**config.mk**
```make
export PLATFORM = asap7
export DESIGN_NAME = pipe_stage_chain
export DESIGN_NICKNAME = d
export VERILOG_FILES = /design/src/rtl/pipe_stage_chain.sv
export SDC_FILE = /design/constraint.sdc
export NUM_CORES = 1
export LEC_CHECK = 0
export BUFFER_PORTS_ARGS = -buffer_cell BUFx2_ASAP7_75t_R
export CORE_MARGIN = 2
export CORE_UTILIZATION = 51
export CORNER = TC
export CTS_BUF_LIST = BUFx2_ASAP7_75t_R BUFx4_ASAP7_75t_R BUFx8_ASAP7_75t_R
export DETAILED_ROUTE_END_ITERATION = 12
export PLACE_DENSITY = 0.81
export SLEW_MARGIN = 20
export SYNTH_ARGS = -nofsm -noshare
export SYNTH_HDL_FRONTEND = slang
export SYNTH_SLANG_ARGS = --single-unit
export TNS_END_PERCENT = 100
```
**constraint.sdc**
```tcl
# times in ps, capacitances in fF
create_clock -name clk -period 215 [get_ports clk]
set_input_delay 64.5 -clock clk [delete_from_list [all_inputs] [get_ports clk]]
set_output_delay 64.5 -clock clk [all_outputs]
set_load 2 [all_outputs]
```
**src/rtl/pipe_stage_chain.sv**
```systemverilog
// Elastic register-slice chain: DEPTH stages of WIDTH-bit data with valid/ready flow control,
// bubble collapse and synchronous flush. Define PIPE_OCC_EN to add the occ output.
module pipe_stage_chain #(
  parameter int unsigned      WIDTH   = 16,
  parameter int unsigned      DEPTH   = 2,
  parameter logic [WIDTH-1:0] RST_VAL = '0
) (
  input  logic             clk,
  input  logic             rst,
  input  logic             flush,
  input  logic             in_valid,
  output logic             in_ready,
  input  logic [WIDTH-1:0] in_data,
  output logic             out_valid,
  input  logic             out_ready,
  output logic [WIDTH-1:0] out_data
`ifdef PIPE_OCC_EN
  ,
  output logic [$clog2(DEPTH+1)-1:0] occ
`endif
);

  if (DEPTH < 1) begin : gen_depth_chk
    $error("pipe_stage_chain: DEPTH must be >= 1");
  end

  logic [DEPTH-1:0] valid_q, valid_d;
  logic [DEPTH-1:0] adv;
  logic [DEPTH-1:0] enter;
  logic [WIDTH-1:0] data_q [DEPTH];
  logic [WIDTH-1:0] data_d [DEPTH];
  logic             in_fire;

  // A stage advances when it is valid and anything downstream has room: either an empty stage
  // further on or the output being consumed. Scanning from the output end avoids a
  // self-referencing ready chain while giving the same result.
  always_comb begin
    logic space;
    space = out_ready;
    adv   = '0;
    for (int i = DEPTH - 1; i >= 0; i--) begin
      adv[i] = valid_q[i] & space;
      space  = space | ~valid_q[i];
    end
  end

  assign in_ready = ~rst & ~flush & (~valid_q[0] | adv[0]);
  assign in_fire  = in_valid & in_ready;

  always_comb begin
    enter    = '0;
    enter[0] = in_fire;
    for (int i = 1; i < DEPTH; i++) begin
      enter[i] = adv[i-1];
    end
  end

  // Flush drops occupancy but leaves data registers untouched.
  always_comb begin
    if (flush) begin
      valid_d = '0;
    end else begin
      valid_d = enter | (valid_q & ~adv);
    end
    for (int i = 0; i < DEPTH; i++) begin
      data_d[i] = data_q[i];
      if (enter[i] && !flush) begin
        data_d[i] = (i == 0) ? in_data : data_q[(i == 0) ? 0 : i - 1];
      end
    end
  end

  always_ff @(posedge clk or posedge rst) begin
    if (rst) begin
      valid_q <= '0;
      for (int i = 0; i < DEPTH; i++) begin
        data_q[i] <= RST_VAL;
      end
    end else begin
      valid_q <= valid_d;
      for (int i = 0; i < DEPTH; i++) begin
        data_q[i] <= data_d[i];
      end
    end
  end

  assign out_valid = valid_q[DEPTH-1];
  assign out_data  = data_q[DEPTH-1];

`ifdef PIPE_OCC_EN
  localparam int unsigned OccW = $clog2(DEPTH + 1);

  always_comb begin
    occ = '0;
    for (int i = 0; i < DEPTH; i++) begin
      occ = occ + OccW'(valid_q[i]);
    end
  end
`endif

`ifndef SYNTHESIS
  // A stalled output must hold its data; a flush must empty the last stage.
  stall_hold_a : assert property (@(posedge clk) disable iff (rst)
    (out_valid && !out_ready && !flush) |=> (out_valid && $stable(out_data)));
  flush_empty_a : assert property (@(posedge clk) disable iff (rst)
    flush |=> !out_valid);
`endif

endmodule

```
== Word level (Yosys, flattened, before mapping) ==
Cells that the tools add are included.

* Register bits after elaboration: 34
* Input bits: 21
* Output and inout bits: 18
* Logic and storage cells: 21

* Multiplexer cells: 1
* Bitwise gates (word level): 14
* Reduce and logical (&&, ||, !) cells: 3

{| class="wikitable"
|+ Operators with widths
! operator !! count
|-
| 1-bit AND || 5
|-
| 1-bit inverter || 4
|-
| 2-bit AND || 1
|-
| 1-bit logical AND || 2
|-
| 2-bit two-way mux || 1
|-
| 2-bit inverter || 1
|-
| 1-bit OR || 2
|-
| 2-bit OR || 1
|-
| 1-bit logical NOT || 1
|}

== Logic depth before layout (Yosys ltp) ==
Gate-level depths: netlist (run 1).

* Depth in word-level cells: 8
* Mapped depth: 5
* Gate-level depth less buffers: 3

== Worst setup path after synthesis (run 1) ==
OpenSTA, ideal clock, no wires.

* Path type: register -> output
* From: register valid_q[0]
* To: output in_ready
* Arrival: 175.7 ps
* Required time: 150.5 ps
* Path slack: -25.2 ps
* Cell stages (with the launch flop): 5
* Cells stage by stage: DFFASRHQNx1 OR3x1 BUFx6f BUFx3 AND2x2

* Cells in the longest elaborated chain, start to end: 3
* Elaborated cells between the ends (all ways): 4
* Classes of those cells: bitwise: 4

{| class="wikitable"
|+ Ends and longest elaborated chain
! what !! line !! RTL
|-
| start, declared || 27 || <nowiki>logic [DEPTH-1:0] valid_q, valid_d;</nowiki>
|-
| start signal, assigned || 80 || <nowiki>valid_q <= valid_d;</nowiki>
|-
| 1-bit AND / 1-bit inverter (equally long branches) || 42, 47 ||
|-
| 1-bit OR * || 47 || <nowiki>assign in_ready = ~rst & ~flush & (~valid_q[0] | adv[0]);</nowiki>
|-
| 1-bit AND * || 47 ||
|-
| end, declared || 12 || <nowiki>output logic in_ready,</nowiki>
|}

Mark *: on every way between the ends. The rest lies on a longest branch, timed or not.

== Worst setup path after layout (run 1) ==
Same ends and word-level chain as after synthesis.

==> results.toml, run 1 <==
[power_and_ir_drop]
power.switching_uw = 157
ir_worst_vdd_uv = 2750
p_int_uw = 344
pwr_density_cell_nw_per_um2 = 15300
pwr-share-comb = 0.332
pwr-share-seq = 0.490
swShare = 0.313
p_leak_nw = 26.0
total_power_uw = 501
clkPwrFrac = 0.178

[placed_design]
placed_cells = 274
hpwl_um = 337
placed_area_um2 = 29.3
globalplace.congestion = 0.501
io_buffers = 38
place_ws_ps = -13.3

[worst_setup_path]
critPathTopFamily = "flip-flops"
crit_fanout = 2
critPathLaunchType = "register"
r2r_end = "data_q[20]"
critical_path.endpoint_type = "output pin"
cp_slowest_cell = "DFFASRHQNx1"
r2r_slack_ps = 4
crit_arrival_ps = 198
timing.rr.start = "valid_q[0]"
path_buf_inv = 1
cp.required_ps = 151
slowest_delay_ps = 65
worstSetupPathType = "reg -> out"
crit_chain = "OR3x1, AND2x4, BUFx6f"
reg2reg_depth = 5

[die]
core_um2 = 46.3
rows = 25
fp.dieW_um = 10.9
initial_core_util = 0.531
die-area_um2 = 120
fp.dieH_um = 10.9
io_pins = 39

[synthesis]
yosys-top-cells-area = "DFFASRHQNx1 (52%), AOI21x1 (16%), AND4x1 (6.6%)"
syn_area_um2 = 24.6
synth_cell_types = 18
synth_top_area_frac = 0.524
synth_top_area_cell = "DFFASRHQNx1"
ys_ff_latch = 34
postSynthCellCount = 168
ys_warn_count = 1
syn-mean-instance-area_um2 = 0.146
yosysSeqAreaShare = 0.524

[sta]
grt_setup_unrepaired = "true"
worst_pin_slew_ps = 97.0
max_freq_ghz = 3.81
final-setup-viol-count = 3
min_period_ps = 263
skew_ps = 5.35
finalMaxSlewViolations = 0
finalWorstSetupSlack_ps = -47.8
finalHoldViolations = 0
relSlewSlack = 0.697
period_share = 1.22

[status]
status = "finished, violations left"
violations = "setup timing"

[cells_and_area]
fin_cells = 308
drive_gt1_frac = 0.345
final_util = 0.706
design_area_um2 = 32.7
synthToLayoutAreaGrowth_pct = 32.9
nNetsFinal = 278
fillCellCount = 248
multi_input_area_um2 = 8.02
seqCellArea_um2 = 12.9
antenna_cells = 0

[clock_network]
cts_tree = "done"
clk-insertion-delay-late_ps = 52
clockBufferDepth = 2
htree_levels = 2
cts-root-buf = "BUFx2"
cts.clk_slew.worst_paths_ps = 32
ctsHoldBuffers = 0
clkSinkCount = 34
numCtsBuffers = 5

[route]
vias = 1610
wl_per_cell_um = 1.37
ant_nets = 0
viasPerCell = 5.23
wirelength_um = 422
drt_pre_antenna_iters = 2
first_iter_violations = 45
drc_errors = 0

[min_path]
hold_class = "in -> reg"
hold_path_end = "valid_q[0]"
holdPathStages = 2
hp-start = "flush"

[global_routing]
grt_pass1_vias = 1436
grt_max_degree = 35
grt_pass1_wl_um = 694
grt_usage = 0.0446
grt.m2_usage = 0.0954
grt_use_m4 = 0.0224
grt_overflow_total = 0
grtUsagem3 = 0.0805
grt-busiest-layer = "M2"

[flow_run]
max-cap-violations = 0
## state kept, by name, indices dropped and copies added, names as in the netlist
signal / count
valid_q: 2
out_data: 16
data_q: 16
## Yosys cell counts (all sizes together)
library cell  count
BUF              26
TIEHI             1
AND3             16
AOI21            34
AND2              1
NAND3             1
DFFASRHQN        34
OR3               1
NAND2             1
INV              34
NOR2              2
AND4             16
OR2               1
## cell families after synthesis
kind of cell,Yosys count,share of synthesized area
AO/OA/AOI/OAI,34,0.161
buffers and inverters,60,0.151
flip-flops,34,0.524
other,1,0.00178
AND/OR/NAND/NOR,39,0.161
## routing by layer
| metal | vias up | routed length (um) | share of wire |
|---|---|---|---|
| M3 | 80 | 193 | 0.46 |
| M5 | 0 | 18 | 0.043 |
| M1 | 669 | - | - |
| M2 | 843 | 169 | 0.40 |
| M7 | - | 0 | 0 |
| M6 | 0 | 0 | 0 |
| M4 | 18 | 40 | 0.095 |
## layout make-up
| class | instances | area share |
|---|---|---|
| clock buffer | 5 | 0.0112 |
| clock inverter | 3 | 0.00580 |
| multi-input combinational | 73 | 0.245 |
| sequential | 34 | 0.394 |
| tie | 34 | 0.0455 |
| timing repair buffer | 75 | 0.207 |
| tap | 50 | 0.0446 |
| inverter | 34 | 0.0460 |
## through the flow
| step | setup TNS, ps | hold WS [ps] |
|---|---|---|
| after floorplan | -14.3 | 55.3 |
| final | -64.0 | 25.2 |
| after global routing | -178 | 22.4 |
| after detailed placement | -265 | 57.9 |
| after global placement | -216 | 57.4 |
| after CTS | -66.8 | 25.1 |
## power groups by stage
stage               Clock (mW)  Combinational (mW)  Sequential (mW)
floorplan                    0              0.0892            0.252
global placement             0               0.105            0.256
detailed placement           0               0.107            0.257
CTS                     0.0900               0.155            0.245
global route            0.0960               0.177            0.248
finish                  0.0890               0.167            0.245
## layout by cell type (no fill, tap or decap), types with 3 or more instances in the layout
| cell type | Yosys | layout |
|---|---|---|
| BUFx3 | 2 | 46 |
| AOI21x1 | 34 | 34 |
| DFFASRHQNx1 | 34 | 34 |
| TIEHIx1 | 1 | 34 |
| INVx1 | 34 | 33 |
| BUFx2 | 21 | 25 |
| AND3x1 | 16 | 16 |
| AND4x1 | 16 | 16 |
| BUFx6f | 1 | 8 |
| INVx2 | 0 | 3 |
## how the worst max path moves through the flow
stage / startpoint / to / slack, ps / cells past startpoint
final: valid_q[0] / in_ready / -48 / 3
after global routing: valid_q[0] / in_ready / -55 / 3
after CTS: valid_q[0] / in_ready / -49 / 3
after detailed placement: out_ready / data_q[28] / -13 / 6
after global placement: out_ready / in_ready / -13 / 4
after floorplan: valid_q[0] / in_ready / -14 / 4
## repair_timing
action | CTS | global route
endpoints found under the hold margin | 0 | 0
setup buffers | 20 | 7
gates resized for setup | 22 | 3
pin swaps | 3 | 1
setup endpoints to repair | 34 | 50
(Power assumes the default switching activity.)
==> run 2, diff against run 1 <==
--- a/config.mk
+++ b/config.mk
@@ -16,4 +16,4 @@
 export SYNTH_ARGS = -nofsm -noshare
 export SYNTH_HDL_FRONTEND = slang
 export SYNTH_SLANG_ARGS = --single-unit
-export TNS_END_PERCENT = 100
+export TNS_END_PERCENT = 20
==> results.toml, run 2 (synthesis results as in run 1) <==
[cells_and_area]
fin_cells = 294
antenna_cells = 0
drive_gt1_frac = 0.307
synthToLayoutAreaGrowth_pct = 27.8
nNetsFinal = 264
final_cell_mix = "AOI21x1 (34), DFFASRHQNx1 (34), TIEHIx1 (34), BUFx3 (34), INVx1 (33)"

[route]
ant_nets = 0
first_iter_violations = 22
wl_per_cell_um = 1.39
route.m3.wl_um = 182
wirelength_um = 410
route.m4.wl_um = 42
viasPerCell = 5.28
highest_layer = "M5"
drt_pre_antenna_iters = 2
drc_errors = 0
vias = 1553
wl_m2_um = 165

[flow_run]
max-cap-violations = 0

[power_and_ir_drop]
p_leak_nw = 23.7
pwr_density_cell_nw_per_um2 = 15200
ir_worst_vdd_uv = 2660

[global_routing]
grt_pass1_wl_um = 680
grt_usage = 0.0435
grt_max_degree = 35
grt_overflow_total = 0
grt_pass1_vias = 1382

[worst_setup_path]
cp.required_ps = 151
r2r_slack_ps = 1
r2r_end = "data_q[20]"
crit_arrival_ps = 198
reg2reg_depth = 5
crit_fanout = 2
critical_path.endpoint_type = "output pin"
critPathLaunchType = "register"
worstSetupPathType = "reg -> out"
timing.rr.start = "valid_q[0]"

[clock_network]
clk-insertion-delay-late_ps = 52
cts-root-buf = "BUFx2"
ctsHoldBuffers = 0
numCtsBuffers = 5
cts.clk_slew.worst_paths_ps = 31
cts_tree = "done"
clockBufferDepth = 2
clkSinkCount = 34
htree_levels = 2

[min_path]
holdPathStages = 2
hold_class = "in -> reg"
hold_path_end = "valid_q[0]"
hp-start = "flush"

[die]
fp.dieH_um = 10.9
rows = 25
io_pins = 39
initial_core_util = 0.531
die-area_um2 = 120
fp.dieW_um = 10.9
core_um2 = 46.3

[sta]
period_share = 1.22
worst_pin_slew_ps = 94.4
tns_ps = -75.9
final-setup-viol-count = 7
min_period_ps = 262
max_freq_ghz = 3.81
finalWorstSetupSlack_ps = -47.2
relSlewSlack = 0.705
grt_setup_unrepaired = "true"
finalMaxSlewViolations = 0
skew_ps = 5.37
finalHoldViolations = 0

[placed_design]
globalplace.congestion = 0.501
hpwl_um = 337
place_ws_ps = -13.3
io_buffers = 38
placed_cells = 274

[status]
violations = "setup timing"
status = "finished, violations left"
## run 2: timing repair
| action | CTS | global route |
|---|---|---|
| setup buffers | 5 | 8 |
| endpoints found under the hold margin | 0 | 0 |
| pin swaps | 3 | 1 |
| endpoints found under the setup margin | 34 | 51 |
| resized for setup | 23 | 1 |
## run 2: worst max-delay path: stages (launching register included)
cell	delay, ps
DFFASRHQNx1	65
OR3x1	40
AND2x4	24
BUFx6f	16
## run 2: layer usage
metal,vias up,GRT usage
M7,-,0
M6,0,0
M5,0,0.0214
M4,18,0.0224
M3,85,0.0763
M2,809,0.0945
M1,641,-
## run 2: metrics by stage
step / cell area [um^2] / total power, mW / utilization / hold WS, ps
after floorplan: 26.3 / 0.341 / - / 55.3
after global placement: 29.3 / 0.361 / 0.634 / 57.4
after detailed placement: 29.3 / 0.364 / 0.634 / 57.9
after CTS: 30.7 / 0.465 / 0.662 / 25.1
after global routing: 31.4 / 0.497 / 0.679 / 22.9
final: 31.4 / 0.478 / 0.679 / 26.3
## run 2: area by class of cell
| cell class | instances | area [um^2] |
|---|---|---|
| flip-flops and latches | 34 | 12.9 |
| tie cells | 34 | 1.49 |
| well taps | 50 | 1.46 |
| multi-input cells | 73 | 8.08 |
| inverters | 34 | 1.50 |
| clock inverters | 3 | 0.190 |
| fillers | 260 | 14.9 |
| repair buffers | 61 | 5.45 |
| clock buffers | 5 | 0.365 |
## run 2: power by group
part	switching (mW)	internal, mW	total (mW)
logic	0.0650	0.0779	0.143
registers	0.0263	0.220	0.247
clock network	0.0610	0.0279	0.0889
## run 2: how the worst max path moves through the flow
| stage | slack, ps | depth (start not counted) | endpoint | from |
|---|---|---|---|---|
| floorplan | -14 | 4 | in_ready | valid_q[0] |
| global placement | -13 | 4 | in_ready | out_ready |
| detailed placement | -13 | 6 | data_q[28] | out_ready |
| CTS | -49 | 3 | in_ready | valid_q[0] |
| global route | -54 | 3 | in_ready | valid_q[0] |
| finish | -47 | 3 | in_ready | valid_q[0] |
==> run 3, diff against run 2 <==
--- a/config.mk
+++ b/config.mk
@@ -7,11 +7,10 @@
 export LEC_CHECK = 0
 export BUFFER_PORTS_ARGS = -buffer_cell BUFx2_ASAP7_75t_R
 export CORE_MARGIN = 2
-export CORE_UTILIZATION = 51
+export CORE_UTILIZATION = 50
 export CORNER = TC
-export CTS_BUF_LIST = BUFx2_ASAP7_75t_R BUFx4_ASAP7_75t_R BUFx8_ASAP7_75t_R
 export DETAILED_ROUTE_END_ITERATION = 12
-export PLACE_DENSITY = 0.81
+export PLACE_DENSITY = 0.8
 export SLEW_MARGIN = 20
 export SYNTH_ARGS = -nofsm -noshare
 export SYNTH_HDL_FRONTEND = slang
==> results.toml, run 3 (synthesis results as in run 1) <==
[status]
status = "finished, violations left"
violations = "setup timing"

[cells_and_area]
antenna_cells = 0
fillCellCount = 285
multi_input_area_um2 = 8.08
nNetsFinal = 258
seqCellArea_um2 = 12.9
synthToLayoutAreaGrowth_pct = 26.3
final_cell_mix = "AOI21x1 (34), DFFASRHQNx1 (34), TIEHIx1 (34)"
drive_gt1_frac = 0.290

[sta]
finalWorstSetupSlack_ps = -42.4
tns_ps = -64.7
max_freq_ghz = 3.88
finalMaxSlewViolations = 0
grt_setup_unrepaired = "true"
relSlewSlack = 0.689
period_share = 1.20
min_period_ps = 257
hold_slack_ps = 28.1
worst_pin_slew_ps = 99.4
skew_ps = 4.56
finalHoldViolations = 0
final-setup-viol-count = 9

[worst_setup_path]
timing.rr.start = "valid_q[0]"
crit_chain = "OR3x1, AND2x4, BUFx6f"
critPathLaunchType = "register"
crit_fanout = 2
cp.required_ps = 151
r2r_end = "data_q[31]"
slowest_delay_ps = 64
crit_cells = 3
crit_arrival_ps = 193
critical_path.endpoint_type = "output pin"
critPathTopFamily = "flip-flops"
cp_slowest_cell = "DFFASRHQNx1"
reg2reg_depth = 5
worstSetupPathType = "reg -> out"
r2r_slack_ps = 3
path_buf_inv = 1

[clock_network]
numCtsBuffers = 5
clk-insertion-delay-late_ps = 50
clkSinkCount = 34
cts.clk_slew.worst_paths_ps = 29
cts_tree = "done"
clockBufferDepth = 2
cts-root-buf = "BUFx2"
htree_levels = 2

[power_and_ir_drop]
p_leak_nw = 23.1
pwr-share-seq = 0.495
ir_worst_vdd_uv = 3690
pwr_density_cell_nw_per_um2 = 16100
power.switching_uw = 145
p_int_uw = 355
pwr-share-comb = 0.267
clkPwrFrac = 0.239
swShare = 0.290
total_power_uw = 500

[route]
wirelength_um = 389
drc_errors = 0
wl_m2_um = 159
highest_layer = "M5"
route.m3.wl_um = 168
ant_nets = 0
vias = 1502
first_iter_violations = 52
wl_per_cell_um = 1.35
drt_pre_antenna_iters = 2
route.m4.wl_um = 42
viasPerCell = 5.22

[die]
initial_core_util = 0.527
io_pins = 39
core_um2 = 46.7
die-area_um2 = 121
fp.dieH_um = 11.0
fp.dieW_um = 11.0
rows = 25

[min_path]
hp-start = "flush"
hold_path_end = "valid_q[0]"
hold_class = "in -> reg"
holdPathStages = 2

[placed_design]
globalplace.congestion = 0.497
place_ws_ps = -12.0
io_buffers = 38
hpwl_um = 330

[global_routing]
grt_max_degree = 35
grt_overflow_total = 0
grt_pass1_wl_um = 654
grt_usage = 0.0413
grt_pass1_vias = 1346

[flow_run]
max-cap-violations = 0
-- run 3: cell count changes in the layout (fill, tap and decap cells not counted) --
| cell | before | now |
|---|---|---|
| BUFx8 | 0 | 1 |
| BUFx3 | 34 | 30 |
| BUFx6f | 7 | 5 |
| INVx2 | 3 | 1 |
| INVx3 | 1 | 0 |
| BUFx2 | 25 | 26 |
| BUFx10 | 0 | 1 |
-- run 3: worst max path at each step --
stage / startpoint / to / slack (ps)
finish: valid_q[0] / in_ready / -42
global route: valid_q[0] / in_ready / -51
CTS: valid_q[0] / in_ready / -44
detailed placement: out_ready / data_q[25] / -12
global placement: out_ready / in_ready / -10
floorplan: valid_q[0] / in_ready / -14
-- run 3: per-layer routing --
layer / vias up / GRT usage
M4: 17 / 0.0217
M6: 0 / 0
M5: 0 / 0.0179
M3: 88 / 0.0697
M1: 629 / -
M2: 768 / 0.0948
M7: - / 0
-- run 3: timing repair --
action / in CTS / in global routing
gates resized for setup: 22 / 2
setup endpoints to repair: 34 / 43
pin swaps: 3 / 1
setup buffers: 3 / 6
hold buffers: 0 / 0
-- run 3: cell type report --
cell class,instances,share of cell area
sequential,34,0.415
tap,50,0.0470
tie,34,0.0479
inverter,34,0.0484
multi-input combinational,73,0.260
timing repair buffer,55,0.155
clock buffer,8,0.0263
-- run 3: through the flow --
step                utilization  cells  cell area (um^2)
global route              0.665    288              31.0
floorplan                     -    201              26.3
finish                    0.665    288              31.0
global placement          0.621    271              29.0
CTS                       0.653    282              30.4
detailed placement        0.621    271              29.0
-- run 3: worst register-to-register path: cells and delay by family, from the launching register on --
family | cells | stage delay [ps]
buffers and inverters | 2 | 64
flip-flops | 1 | 64
AND/OR/NAND/NOR | 2 | 67
AO/OA/AOI/OAI | 1 | 13
-- run 3: power groups by stage --
stage          clock network (mW)  logic [mW]  registers [mW]
3_3_place_gp                    0       0.104           0.256
3_5_place_dp                    0       0.105           0.257
6_report                    0.119       0.133           0.247
4_1_cts                     0.120       0.121           0.250
5_1_grt                     0.127       0.143           0.250
2_1_floorplan                   0      0.0892           0.252
